[src/rtl/ipf_pkg.sv]
// ipf_pkg: shared LCU size codes, filter type codes, parameter-word layout and geometry helpers.
package ipf_pkg;
  typedef enum logic [1:0] {LCU_16 = 2'd0, LCU_32 = 2'd1, LCU_64 = 2'd2, LCU_RSV = 2'd3} lcu_size_e;
  typedef enum logic [2:0] {S_IDLE, S_PRM_RD, S_PRM_LD, S_STREAM, S_WAIT_FIN, S_DONE} state_e;
  localparam logic [1:0] IPF_TYPE_OFF = 2'd0;
  localparam logic [1:0] IPF_TYPE_PO = 2'd1;
  localparam logic [1:0] IPF_TYPE_WO = 2'd2;
  localparam int PRM_TYPE_LSB = 22;
  localparam int PRM_BAND_LSB = 17;
  localparam int PRM_WO_BIT = 16;
  localparam int PRM_OFS_LSB = 0;
  function automatic logic [6:0] lcu_len(input logic [1:0] s);
    return 7'd16 << s;
  endfunction
  function automatic logic [3:0] lcu_cnt(input logic [1:0] s);
    return 4'd8 >> s;
  endfunction
endpackage

[src/rtl/ipf_skid_fifo.sv]
// ipf_skid_fifo: 2-deep 8-bit buffer absorbing in-flight image reads while the filter is busy.
module ipf_skid_fifo (
  input  logic       clk,
  input  logic       reset,
  input  logic       push,
  input  logic       pop,
  input  logic [7:0] wdata,
  output logic [7:0] rdata,
  output logic       valid,
  output logic [1:0] count
);
  logic [7:0] mem [2];
  logic wp, rp;
  assign rdata = mem[rp];
  assign valid = count != 2'd0;
  always_ff @(posedge clk or posedge reset) begin
    if (reset) begin
      mem <= '{default: '0};
      wp <= 1'b0;
      rp <= 1'b0;
      count <= 2'd0;
    end else begin
      if (push) begin
        mem[wp] <= wdata;
        wp <= ~wp;
      end
      if (pop) rp <= ~rp;
      count <= count + {1'b0, push} - {1'b0, pop};
    end
  end
endmodule

[src/rtl/ipf_lcu_streamer.sv]
// ipf_lcu_streamer: streams a frame LCU by LCU from image RAM into the IPF filter,
// loading per-LCU filter parameters between LCUs and honouring busy back-pressure.
module ipf_lcu_streamer
  import ipf_pkg::*;
#(
  parameter int IMG_W = 128,
  parameter int AW = 14
) (
  input  logic          clk,
  input  logic          reset,
  input  logic          start,
  input  logic [1:0]    cfg_lcu_size,
  output logic          img_rd,
  output logic [AW-1:0] img_addr,
  input  logic [7:0]    img_data,
  output logic          prm_rd,
  output logic [5:0]    prm_addr,
  input  logic [23:0]   prm_data,
  input  logic          busy,
  input  logic          finish,
  output logic          in_en,
  output logic [7:0]    din,
  output logic [1:0]    ipf_type,
  output logic [4:0]    ipf_band_pos,
  output logic          ipf_wo_class,
  output logic [15:0]   ipf_offset,
  output logic [2:0]    lcu_x,
  output logic [2:0]    lcu_y,
  output logic [1:0]    lcu_size,
  output logic          done
);
  state_e state, nxt;
  logic [6:0] r, c, ri, ci, lm1, row, col;
  logic [2:0] nm1;
  logic [1:0] buf_cnt;
  logic idone, pend, buf_valid, start_ok, pix_last, lcu_last;
  ipf_skid_fifo u_buf (
    .clk(clk), .reset(reset), .push(pend), .pop(in_en), .wdata(img_data),
    .rdata(din), .valid(buf_valid), .count(buf_cnt)
  );
  assign lm1 = lcu_len(lcu_size) - 7'd1;
  assign nm1 = 3'(lcu_cnt(lcu_size) - 4'd1);
  assign start_ok = start && cfg_lcu_size != LCU_RSV;
  assign in_en = buf_valid & ~busy & (state == S_STREAM);
  assign pix_last = in_en && r == lm1 && c == lm1;
  assign lcu_last = lcu_x == nm1 && lcu_y == nm1;
  // Occupancy plus the read in flight must leave room once this cycle's pop is counted.
  assign img_rd = state == S_STREAM && !idone &&
                  ({1'b0, buf_cnt} + {2'b0, pend} < 3'd2 + {2'b0, in_en});
  assign row = 7'({4'b0, lcu_y} << (3'd4 + {1'b0, lcu_size})) + ri;
  assign col = 7'({4'b0, lcu_x} << (3'd4 + {1'b0, lcu_size})) + ci;
  assign img_addr = img_rd ? AW'(row) * AW'(IMG_W) + AW'(col) : '0;
  assign prm_rd = state == S_PRM_RD;
  assign prm_addr = prm_rd ? 6'({3'b0, lcu_y} << (2'd3 - lcu_size)) | {3'b0, lcu_x} : '0;
  always_ff @(posedge clk or posedge reset) begin
    if (reset) state <= S_IDLE;
    else state <= nxt;
  end
  always_comb begin
    nxt = state;
    unique case (state)
      S_IDLE, S_DONE: nxt = start_ok ? S_PRM_RD : state;
      S_PRM_RD:       nxt = S_PRM_LD;
      S_PRM_LD:       nxt = S_STREAM;
      S_STREAM:       nxt = pix_last ? (lcu_last ? S_WAIT_FIN : S_PRM_RD) : state;
      S_WAIT_FIN:     nxt = finish ? S_DONE : state;
      default:        nxt = S_IDLE;
    endcase
  end
  always_ff @(posedge clk or posedge reset) begin
    if (reset) begin
      {r, c, ri, ci} <= '0;
      {idone, pend, done} <= '0;
      {lcu_x, lcu_y, lcu_size} <= '0;
      {ipf_type, ipf_band_pos, ipf_wo_class, ipf_offset} <= '0;
    end else begin
      pend <= img_rd;
      if ((state == S_IDLE || state == S_DONE) && start_ok) begin
        lcu_size <= cfg_lcu_size;
        lcu_x <= 3'd0;
        lcu_y <= 3'd0;
        done <= 1'b0;
      end
      if (state == S_WAIT_FIN && finish) done <= 1'b1;
      if (state == S_PRM_LD) begin
        ipf_type <= prm_data[PRM_TYPE_LSB +: 2];
        ipf_band_pos <= prm_data[PRM_BAND_LSB +: 5];
        ipf_wo_class <= prm_data[PRM_WO_BIT];
        ipf_offset <= prm_data[PRM_OFS_LSB +: 16];
        {r, c, ri, ci} <= '0;
        idone <= 1'b0;
      end
      if (img_rd) begin
        ci <= ci == lm1 ? 7'd0 : ci + 7'd1;
        if (ci == lm1) ri <= ri + 7'd1;
        if (ci == lm1 && ri == lm1) idone <= 1'b1;
      end
      if (in_en) begin
        c <= c == lm1 ? 7'd0 : c + 7'd1;
        if (c == lm1) r <= r + 7'd1;
      end
      if (pix_last && !lcu_last) begin
        lcu_x <= lcu_x == nm1 ? 3'd0 : lcu_x + 3'd1;
        if (lcu_x == nm1) lcu_y <= lcu_y + 3'd1;
      end
    end
  end
endmodule

[config.mk]
export PLATFORM = ihp-sg13g2
export DESIGN_NAME = ipf_lcu_streamer
export DESIGN_NICKNAME = d
export VERILOG_FILES = /design/src/rtl/ipf_pkg.sv /design/src/rtl/ipf_skid_fifo.sv /design/src/rtl/ipf_lcu_streamer.sv
export SDC_FILE = /design/constraint.sdc
export NUM_CORES = 1
export LEC_CHECK = 0
export ABC_AREA = 1
export BUFFER_PORTS_ARGS = -buffer_cell sg13g2_buf_2
export CORE_MARGIN = 22
export CORE_UTILIZATION = 46
export DETAILED_ROUTE_END_ITERATION = 12
export PLACE_DENSITY = 0.7
export SLEW_MARGIN = 10
export SYNTH_ARGS = -nofsm -noshare
export SYNTH_HDL_FRONTEND = slang
export SYNTH_SLANG_ARGS = --single-unit
[constraint.sdc]
create_clock -name clk -period 2.45 [get_ports clk]
set_input_delay 0 -clock clk [delete_from_list [all_inputs] [get_ports clk]]
set_output_delay 0 -clock clk [all_outputs]
set_load 0.02 [all_outputs]
### Yosys cells after proc, flatten, opt, wreduce, memory -nomap -nowiden

Cells that the tools add are included.

* bits in registers: 86
* input bits: 39
* output and inout bits: 64
* logic and storage cells: 126

* add/subtract/negate cells: 17
* $lt $le $gt $ge: 4
* equality and inequality tests: 15
* shift-type cells: 5
* multiplexer cells: 35
* bitwise logic cells: 8
* reductions and logical operators: 22

Operator list (count)
* 7-bit 2-to-1 mux: 11
* 8-bit 2-to-1 mux: 4
* 3-bit 2-to-1 mux: 10
* 7-bit by 1-bit adder with 7-bit output, second input constant: 4
* 7-bit equality test: 4
* 16-bit bitwise mux: 1
* 3-bit one-hot mux with 5 select lines: 1
* 14-bit by 7-bit adder with 14-bit output: 1
* 7-bit adder: 2
* 14-bit 2-to-1 mux: 1
* 3-bit by 3-bit left shift with 7-bit output: 2
* 1-bit logical AND: 11
* 2-bit nonzero test: 5
* 8-bit demux with 1-bit select: 1
* 2-bit inequality test, second input constant: 4
* 5-bit by 2-bit left shift with 7-bit output, first input constant: 1
* 7-bit by 1-bit subtractor with 7-bit output, second input constant: 1
* 3-bit by 1-bit adder with 3-bit output, second input constant: 2
* 3-bit by 2-bit equality test with 1-bit output, second input constant: 2
* 3-bit equality test: 2
* 3-bit equality test, second input constant: 2
* 6-bit 2-to-1 mux: 1
* 6-bit by 3-bit OR with 6-bit output: 1
* 3-bit by 2-bit left shift with 6-bit output: 1
* 21 further kinds: 31

### Longest topological paths before layout

Gate-level depths: netlist of run 1.

* word-level depth: 7
* depth in mapped cells: 13
* mapped depth without buffers: 12

### Hierarchy

From an unflattened synthesis of run 1, not the netlist that was laid out.

* cells, all modules: 548
* area, all modules: 8407.8 sq um

Modules (own cells, without submodules)
* ipf_lcu_streamer: instances 1, cells each 455, area each 6722.2 sq um, sequential area each 3233.3 sq um
* ipf_skid_fifo: instances 1, cells each 93, area each 1685.6 sq um, sequential area each 979.8 sq um

### Worst setup path before layout of run 1

OpenSTA, ideal clock, no wires.

* path type: register to register
* from: register lcu_size[1]
* to: register lcu_x[2]
* library setup time: 119 ps
* arrival: 1317 ps
* path slack: 1014 ps
* cell stages (with the launch flop): 14
* clock period less this slack: 1436 ps
* cells stage by stage: dfrbpq_1 > buf_16 > nor2_2 > inv_4 > nand2_2 > nor2b_2 > nand3_1 > buf_4 > nor3_2 > nand2_2 > nor2_2 > nor2b_2 > nand2_1 > nand2_2

* cells in the longest elaborated chain, start to end: 7
* elaborated cells on any way between the ends: 16
* those cells by class: 2 x add/sub; 4 x eq/ne; 2 x shift; 2 x mux; 6 x reduce/logical

RTL lines
* start: declaration: line ipf_lcu_streamer.sv:29 `output logic [1:0] lcu_size,`
* start signal: assignment: line ipf_lcu_streamer.sv:79 `lcu_size <= cfg_lcu_size;`
* 5-bit by 2-bit left shift with 7-bit output or 4-bit by 2-bit >> shifter with 3-bit output (tied branches): line ipf_pkg.sv:13, ipf_pkg.sv:16
* 7-bit by 1-bit subtractor with 7-bit output or 3-bit by 1-bit subtractor with 3-bit output (tied branches): line ipf_lcu_streamer.sv:41, ipf_lcu_streamer.sv:42
* 7-bit equality test (tied with other cells): line ipf_lcu_streamer.sv:45 `assign pix_last = in_en && r == lm1 && c == lm1;`
* 1-bit logical AND, on equally long branches: line ipf_lcu_streamer.sv:45, ipf_lcu_streamer.sv:46
* 1-bit logical AND or 1-bit zero test (tied branches): line ipf_lcu_streamer.sv:45, ipf_lcu_streamer.sv:102
* 1-bit logical AND: line ipf_lcu_streamer.sv:102 `if (pix_last && !lcu_last) begin`
* 3-bit 2-to-1 mux or 2-bit nonzero test (tied branches)
* end signal: assignment: line ipf_lcu_streamer.sv:103 `lcu_x <= lcu_x == nm1 ? 3'd0 : lcu_x + 3'd1;`
* end: declaration: line ipf_lcu_streamer.sv:27 `output logic [2:0] lcu_x,`

Parallel ways exist; a longest one is shown, timed or not.
A chain may end at the register's enable or synchronous reset.

### Worst setup path in the final report of run 1

* from: register lcu_size[1]
* to: output img_addr[13]

* cells in the longest elaborated chain, start to end: 5
* elaborated cells on any way between the ends: 7
* those cells by class: 4 x add/sub; 2 x shift; 1 x mux

RTL lines
* 3-bit by 2-bit adder with 3-bit output *: line ipf_lcu_streamer.sv:50, ipf_lcu_streamer.sv:51
* 3-bit by 3-bit left shift with 7-bit output, on equally long branches: line ipf_lcu_streamer.sv:50, ipf_lcu_streamer.sv:51
* 7-bit adder, on equally long branches: line ipf_lcu_streamer.sv:50, ipf_lcu_streamer.sv:51
* 14-bit by 7-bit adder with 14-bit output *: line ipf_lcu_streamer.sv:52 `assign img_addr = img_rd ? AW'(row) * AW'(IMG_W) + AW'(col) : '0;`
* 14-bit 2-to-1 mux *: line ipf_lcu_streamer.sv:52
* end: declaration: line ipf_lcu_streamer.sv:14 `output logic [AW-1:0] img_addr,`

Mark *: on every way between the ends. The rest lies on a longest branch, timed or not.

==> results, run 1 <==
- The total number of placement rows is 34.
- Detailed placement ended at an HPWL of 12.7 mm.
- The clock sink count is 86.
- The worst setup path is launched from a flip-flop.
- Synthesis produced 505 cells.
- The top cell types in the final layout, fill and taps aside, are 102 x buf_2, 86 x dfrbpq_1, 83 x nand2_1.
- The sequential standard cell area is 4210 sq um.
- The combined area of the multi-input logic cells is 3360 sq um.
- The floorplan die height is 177 um.
- Static timing analysis puts the maximum clock frequency at 0.510 GHz.
- The post-placement worst setup slack is 0.678 ns.
- Setup violations remaining at the end of the flow were counted as 0.
- The area added between synthesis and finish is 24.8%.
- Hold repair after CTS inserted 38 buffers.
- For the final database, setup skew stands at 0.00615 ns.
- The initial utilization of the core area, before any placement, comes to 47.6%.
- The number of pins exceeding their max-slew limit in the final report was 0.
- Dividing the final minimum period by the clock period gives 80.0%.
- The layout cell share with drive strength beyond 1 is 20.2%.
- On the critical path the largest part of the delay comes from buffers and inverters.
- Clock tree synthesis selected as its root buffer the cell buf_4.
- For the pin with the worst max-slew slack, the measured transition is 0.251 ns.
- The first global-routing pass estimated 26.8 mm of wire.
- The largest area contributor in the netlist is dfrbpq_1.
- The pin count of the biggest net entering global routing is 17.
- Across all layers, the routed design uses 3913 vias.
- The startpoint identified for the worst hold timing path is start.
- After synthesis, the cell types taking the most area are dfrbpq_1 52%, nand2_1 7.4%, mux2_1 7.2%, o21ai_1 5.0%, inv_1 3.7%.
- The I/O pin total is 103.
- The layer flagged by global routing as most heavily used is Metal2.
- Clock latency on the worst-skew pair, taken at its later pin, is 0.33 ns.
- Together, buffers and inverters on the worst path number 4.
- Counting the fill cells in the layout gives 874.
- The multiplexer share of the synthesized area is 7.17%.
- The max capacitance violation total is 0.
- The top-area cell type share of the netlist area is 52.0%.
- The worst hold path terminates at state[2]$_DFFE_PP0P_.
- The cell repeated most along the worst path is buf_1.
- The synthesized netlist devotes 9.34% of its cell area to compound gates.
- The flip-flop cell with the highest count after synthesis is dfrbpq_1.
- The worst-case IR drop observed on VDD is 7.77 mV.
- The startpoint identified for the worst register-to-register timing path is lcu_size[1]$_DFFE_PP0P_.
- The run finished, with violations left.
- Data on the critical path is required at its endpoint by 2.45 ns.
- The hold violation count in the final report was 0.
- The capturing element type of the critical path is an output pin.
- The total congestion overflow after global routing is 0.
- The tap cell count is 0.
- Of all nets on the critical path, the largest fanout is 8.
- The normalized max-slew margin is 90.0%.
- The final net count is 714.
- The number of global-route vias before repair was 4012.
- The Metal3 track demand over resource is 12.0%.
- After synthesis, the largest family of logic cells by area is simple AND/OR/NAND/NOR gates.
- The wire length after detailed routing is 17.1 mm.
- The reg2reg setup slack is 0.66 ns.
- When the netlist entered floorplanning its net count stood at 544.
- TritonCTS built the clock tree.
- Once detail routing completed, the nets flagged for antenna violations numbered 0.
- The number of gates resized after CTS was 0.
- The longest clock path from root to sink contains 2 buffers.
- Sequential elements use 52.0% of the synthesized area.
- The Metal4 routing resource usage after global routing is 0.0730%.
- The number of warnings issued by yosys is 1.
- CTS built an H-tree with a depth of 4.
- The leakage power figure is 0.503 uW.
- The number of clock buffers inserted by TritonCTS is 17.
- The routed wirelength normalized by instance count is 25.0 um.
- The post-synthesis cell area is 8100 sq um.
- The count of different cell masters after synthesis is 31.
- Of the total synthesized cell area, the portion taken by XOR and XNOR cells is 3.58%.
- Summed over all failing endpoints, the final setup total negative slack is 0 ns.
- The die width is 177 um.
- The power per cell area is 522 nW/um^2.
- The first-pass detailed-route iteration total is 4.
- The capture point of the worst reg-to-reg path is lcu_y[2]$_DFF_PP0_.
- The per-cell via count in the routed design is 5.73.
- STA puts the critical path data arrival time at 1.96 ns.
- The number of I/O port buffers is 102.
- Walking the worst path, the cells encountered are buf_1 -> buf_1 -> inv_1 -> nand3_1 -> o21ai_1 -> xnor2_1 -> nor2_1 -> a21oi_1 -> nor2b_1 -> nor3_1 -> buf_2.
- After the first detailed-routing iteration, the DRC count stood at 182.
- The total track usage is 7.45%.
- The post-route minimum period is 1.96 ns.
- Each instance of the synthesized netlist takes up on average 16.0 sq um.
- For this block, wires on Metal2 add up to 8.73 mm.
- The final reports fail on max-fanout violations.
- The placeable core region is 17000 sq um.
- The library cell used most frequently in the layout, excluding fill and tap cells, is buf_2.
- Across all setup checks in the final design, the least slack found is 0.491 ns.
- The Metal4 routed wirelength is 405 um.
- The class of the tightest hold or removal check is input pin to flip-flop.
- The Metal3 wire length is 7.95 mm.
- The worst stage delay on the critical path is 0.24 ns.
- The clock transition time at the flip-flop clock pins of the worst setup and hold paths is 0.03 ns.
- The max-fanout violation count came to 1.
- At the end of routability-driven placement, the weighted congestion stood at 0.565.
- Setup repair after global routing left no endpoint under its margin.
- The number of synthesized register bits is 86.
- The Metal2 track utilization from global routing is 18.5%.
- The slowest stage of the critical path belongs to the cell dfrbpq_1.
- The post-CTS setup repair buffer count is 0.
- The critical path is of the flip-flop to output pin type.
- The number of DRC violations after detailed routing is 0.
- The number of antenna diodes is 0.
- The depth of the worst register-to-register path is 10.
- The die covers 31200 sq um.
- The synthesized-area fraction occupied by and/or/nand/nor cells is 21.4%.
- The initial antenna violation count is 0.
- The hold-critical path depth is 7.
[synthesized netlist by cell type (7+ instances only)]
cell type,number
nor2b_1,14
buf_1,14
a21oi_1,29
o21ai_1,45
xnor2_1,13
inv_1,55
mux2_1,32
nand2_2,8
dfrbpq_1,86
nand3_1,28
nor2_1,41
xor2_1,7
nor3_1,15
nand2_1,83
[where the power goes]
group,internal [uW],switching [uW]
logic,724,975
registers,2530,184
clock network,504,360
[metrics by stage]
step | total power (uW) | utilization (%) | instances | area [sq um] | hold slack (ns)
floorplan | 3850 | - | 505 | 8100 | 0.114
global placement | 4330 | 53.1 | 618 | 9040 | 0.188
detailed placement | 4370 | 53.1 | 618 | 9040 | 0.192
CTS | 5290 | 59.4 | 683 | 10100 | 0.0259
global route | 5540 | 59.4 | 683 | 10100 | 0.0546
finish | 5280 | 59.4 | 683 | 10100 | 0.0323
[registers in the layout, indices dropped and copies added, names as in the netlist, 2 cells and up]
name	cells
ipf_offset	16
u_buf.mem	16
c	7
ci	7
r	7
ri	7
ipf_band_pos	5
lcu_x	3
lcu_y	3
state	3
ipf_type	2
lcu_size	2
u_buf.count	2
[layout make-up]
type | count | area share (%)
clock inverter | 10 | 0.538
sequential | 86 | 41.7
clock buffer | 17 | 3.88
inverter | 58 | 3.28
timing repair buffer | 169 | 17.4
multi-input combinational | 343 | 33.3
[worst register-to-register path: cells and delay by family (launching register included)]
family / cells / stage delay [ns]
xor+xnor: 1 / 0.21
buf+inv: 1 / 0.20
flops: 1 / 0.24
simple gates: 8 / 1.01
[how the worst max path moves through the flow]
stage / from / end / slack, ns / depth (start not counted)
after floorplan: reset / c[0]$_DFFE_PP0P_ / 0.75 / 1
after global placement: lcu_size[1]$_DFFE_PP0P_ / lcu_x[0]$_DFFE_PP0P_ / 0.79 / 11
after detailed placement: lcu_size[1]$_DFFE_PP0P_ / lcu_y[2]$_DFF_PP0_ / 0.68 / 10
after CTS: lcu_size[1]$_DFFE_PP0P_ / img_addr[13] / 0.49 / 11
after global routing: lcu_size[1]$_DFFE_PP0P_ / img_addr[13] / 0.30 / 11
final: lcu_size[1]$_DFFE_PP0P_ / img_addr[13] / 0.49 / 11
[kinds of logic after synthesis]
family,Yosys count
and+or+nand+nor,210
buffers and inverters,76
DFF,86
xor gates and xnor gates,20
AOI/OAI and AO/OA,81
muxes,32
[per-layer routing]
| metal | part of all wire [%] | vias to the layer above |
|---|---|---|
| Metal1 | - | 2067 |
| Metal2 | 51 | 1767 |
| Metal3 | 47 | 79 |
| Metal4 | 2.4 | 0 |
| Metal5 | 0 | - |
Power figures use the tool's default switching activity.
==> run 2, diff against run 1 <==
--- a/config.mk
+++ b/config.mk
@@ -10,7 +10,7 @@
 export CORE_MARGIN = 22
 export CORE_UTILIZATION = 46
 export DETAILED_ROUTE_END_ITERATION = 12
-export PLACE_DENSITY = 0.7
+export PLACE_DENSITY = 0.73
 export SLEW_MARGIN = 10
 export SYNTH_ARGS = -nofsm -noshare
 export SYNTH_HDL_FRONTEND = slang
==> constraint.sdc (replaced) <==
create_clock -name clk -period 1.7 [get_ports clk]
set_input_delay 0 -clock clk [delete_from_list [all_inputs] [get_ports clk]]
set_output_delay 0 -clock clk [all_outputs]
set_load 0.02 [all_outputs]
==> results, run 2 (same netlist as run 1, synthesis figures left out) <==
- The actual transition at the worst max-transition pin is 0.256 ns (+0.00507 ns).
- The final net count is 728 (+2.0%).
- The worst setup skew after layout is 0.00430 ns (-0.00185 ns).
- The number of DRC violations after detailed routing is 0 (unchanged).
- The post-layout worst setup margin is 0.124 ns (-0.367 ns).
- In this run the clock root is driven by a buf_4.
- The final estimated routing congestion in global placement is 0.572 (+1.2%).
- The clock sink count is 86 (unchanged).
- The initial core utilization is 47.6% (unchanged).
- The share of the cycle needed by the critical path after routing is 92.7%.
- The required time at the worst-slack endpoint was 1.70 ns (-0.75 ns).
- The floorplan die height is 177 um (unchanged).
- The number of I/O port buffers was 102 (unchanged).
- The critical path in this run is classified as flip-flop to output pin.
- The detailed router's first-iteration violation count came to 155 (-15%).
- The count of antenna-violating nets left after detailed routing came to 0 (unchanged).
- The worst setup path is captured at an output pin.
- STA classifies the critical path startpoint as a flip-flop.
- The data arrival at the endpoint of the critical path is 1.58 ns (-0.38 ns).
- The first-pass detailed-route iteration total is 4 (unchanged).
- The number of antenna diodes came to 0 (unchanged).
- The initial antenna violation count is 0 (unchanged).
- The path class of the tightest hold or removal check is input pin to flip-flop.
- The tap cell count is 0 (unchanged).
- The timing-limited maximum frequency is 0.635 GHz.
- The power per cell area is 752 nW/um^2 (+44%).
- The leakage power figure is 0.496 uW (-1.4%).
- The final reports fail on max-fanout violations.
- The number of pins exceeding their max-slew limit in the final report is 0 (unchanged).
- The total track usage came to 7.53% (+0.079 points).
- The worst hold slack across all endpoints is 0.0312 ns (-0.00110 ns).
- The critical-path maximum fanout is 7 (-1).
- The placeable core region is 17000 sq um (unchanged).
- The clock transition time at the flip-flop clock pins of the worst setup and hold paths came to 0.03 ns (about the same).
- After layout, the minimum clock period comes to 1.58 ns.
- The placed wire-length estimate was 12.8 mm (+0.58%).
- Leaving out fill and tap cells, the most frequent cells in the layout are 106 x buf_2, 84 x dfrbpq_1, 81 x nand2_1.
- The max capacitance violation total is 0 (unchanged).
- The area added between synthesis and finish is 26.4%.
- The layout cell share with drive strength beyond 1 is 21.5% (+1.3 points).
- The setup total negative slack was 0 ns (unchanged).
- The flow ran to the end, but the final reports show violations.
- The normalized max-slew margin came to 89.8% (-0.20 points).
- The routed wirelength normalized by instance count was 25.2 um (+0.74%).
- The largest buffer count on any clock path came to 2 (unchanged).
- The wire length after detailed routing was 17.6 mm (+2.8%).
- The insertion delay of the later-clocked pin in the worst-skew pair is 0.33 ns (about the same).
- The max-fanout violation count came to 1 (unchanged).
- The overall power consumption was 7700 uW (+46%).
- The die width came to 177 um (unchanged).
- The post-placement worst setup slack is 0.201 ns (-0.476 ns).
- The via count of the routed design is 4042 (+3.3%).
- The I/O pin total was 103 (unchanged).
- In the final layout, the registers with the most flip-flops are ipf_offset x16, u_buf.mem x16.
- The CTS H-tree depth came to 4 (unchanged).
- The total congestion overflow after global routing is 0 (unchanged).
- The setup-violating endpoint count in the final report is 0 (unchanged).
- The hold violation count in the final report is 0 (unchanged).
- The area enclosed by the die boundary is 31200 sq um (unchanged).
- Leaving out fill and tap cells, the most frequent cell in the layout is buf_2.
- The clock tree from TritonCTS is built.
- The total number of placement rows was 34 (unchanged).
- The first-pass GRT wire length is 27.3 mm (+1.9%).
- The peak ir drop on the vdd network is 8.40 mV (+8.2%).
- The pin count of the biggest net entering global routing is 17 (unchanged).
- The number of global-route vias before repair is 4129 (+2.9%).
- The number of clock buffers inserted by TritonCTS is 17 (unchanged).
- The per-cell via count in the routed design is 5.80 (+1.2%).
## run 2: cell types whose count changed in the layout (fill, tap and decap cells not counted), sizes merged
| cell | change |
|---|---|
| buf | +15 |
| dlygate4sd3 | -1 |
## run 2: repair_timing
action / CTS / global route
pin swaps: 1 / 4
endpoints found under the hold margin: 46 / 0
setup endpoints to repair: 2 / 13
gates resized for setup: 3 / 8
setup buffers: 1 / 8
cloned: 0 / 0
hold buffers: 37 / 0
## run 2: final timing paths
| path | startpoint | end | slack, ns | cells after the start |
|---|---|---|---|---|
| worst max-delay path | lcu_size[0]$_DFFE_PP0P_ | img_addr[13] | 0.12 | 10 |
| worst min-delay path | start | state[2]$_DFFE_PP0P_ | 0.03 | 7 |
| worst max register to register | lcu_size[1]$_DFFE_PP0P_ | r[6]$_DFF_PP0_ | 0.16 | 11 |
| worst min register to register | u_buf.rp$_DFFE_PP0P_ | u_buf.rp$_DFFE_PP0P_ | 0.28 | 1 |
| max in group asynchronous | reset | r[6]$_DFF_PP0_ | 1.12 | 4 |
| min in group asynchronous | reset | ipf_wo_class$_DFFE_PP0P_ | 0.05 | 2 |
## run 2: stage by stage
step	instance area, sq um	std cells	util, %
6_report	10200	697	60.1
5_1_grt	10200	697	60.1
4_1_cts	10200	689	59.6
3_5_place_dp	9090	624	53.4
3_3_place_gp	9090	624	53.4
2_1_floorplan	8100	505	-
## run 2: metal layers
metal | GRT usage, % | vias up | routed length, um | part of all wire (%)
Metal5 | 0 | - | 15 | 0.085
Metal4 | 0.0292 | 2 | 298 | 1.7
Metal3 | 12.1 | 68 | 8070 | 46
Metal2 | 18.7 | 1888 | 9190 | 52
Metal1 | - | 2084 | - | -
## run 2: worst max-delay path, stage by stage, from the launching register on
cell,delay [ns]
dfrbpq_2,0.21
buf_4,0.10
inv_2,0.09
nand2_2,0.08
o21ai_1,0.17
xnor2_1,0.14
nor2_1,0.07
a21oi_1,0.09
nor2b_1,0.06
nor3_2,0.11
buf_2,0.13
## run 2: area by class of cell
| cell class | instances | area, sq um |
|---|---|---|
| fill | 878 | 6790 |
| sequential | 86 | 4220 |
| multi-input combinational | 343 | 3380 |
| timing repair buffer | 183 | 1860 |
| clock buffer | 17 | 392 |
| inverter | 58 | 336 |
| clock inverter | 10 | 54.4 |
## run 2: report_power, final
| part | total [uW] | internal [uW] | switching (uW) |
|---|---|---|---|
| Sequential | 3920 | 3650 | 268 |
| Clock | 1260 | 726 | 535 |
| Combinational | 2520 | 1070 | 1440 |
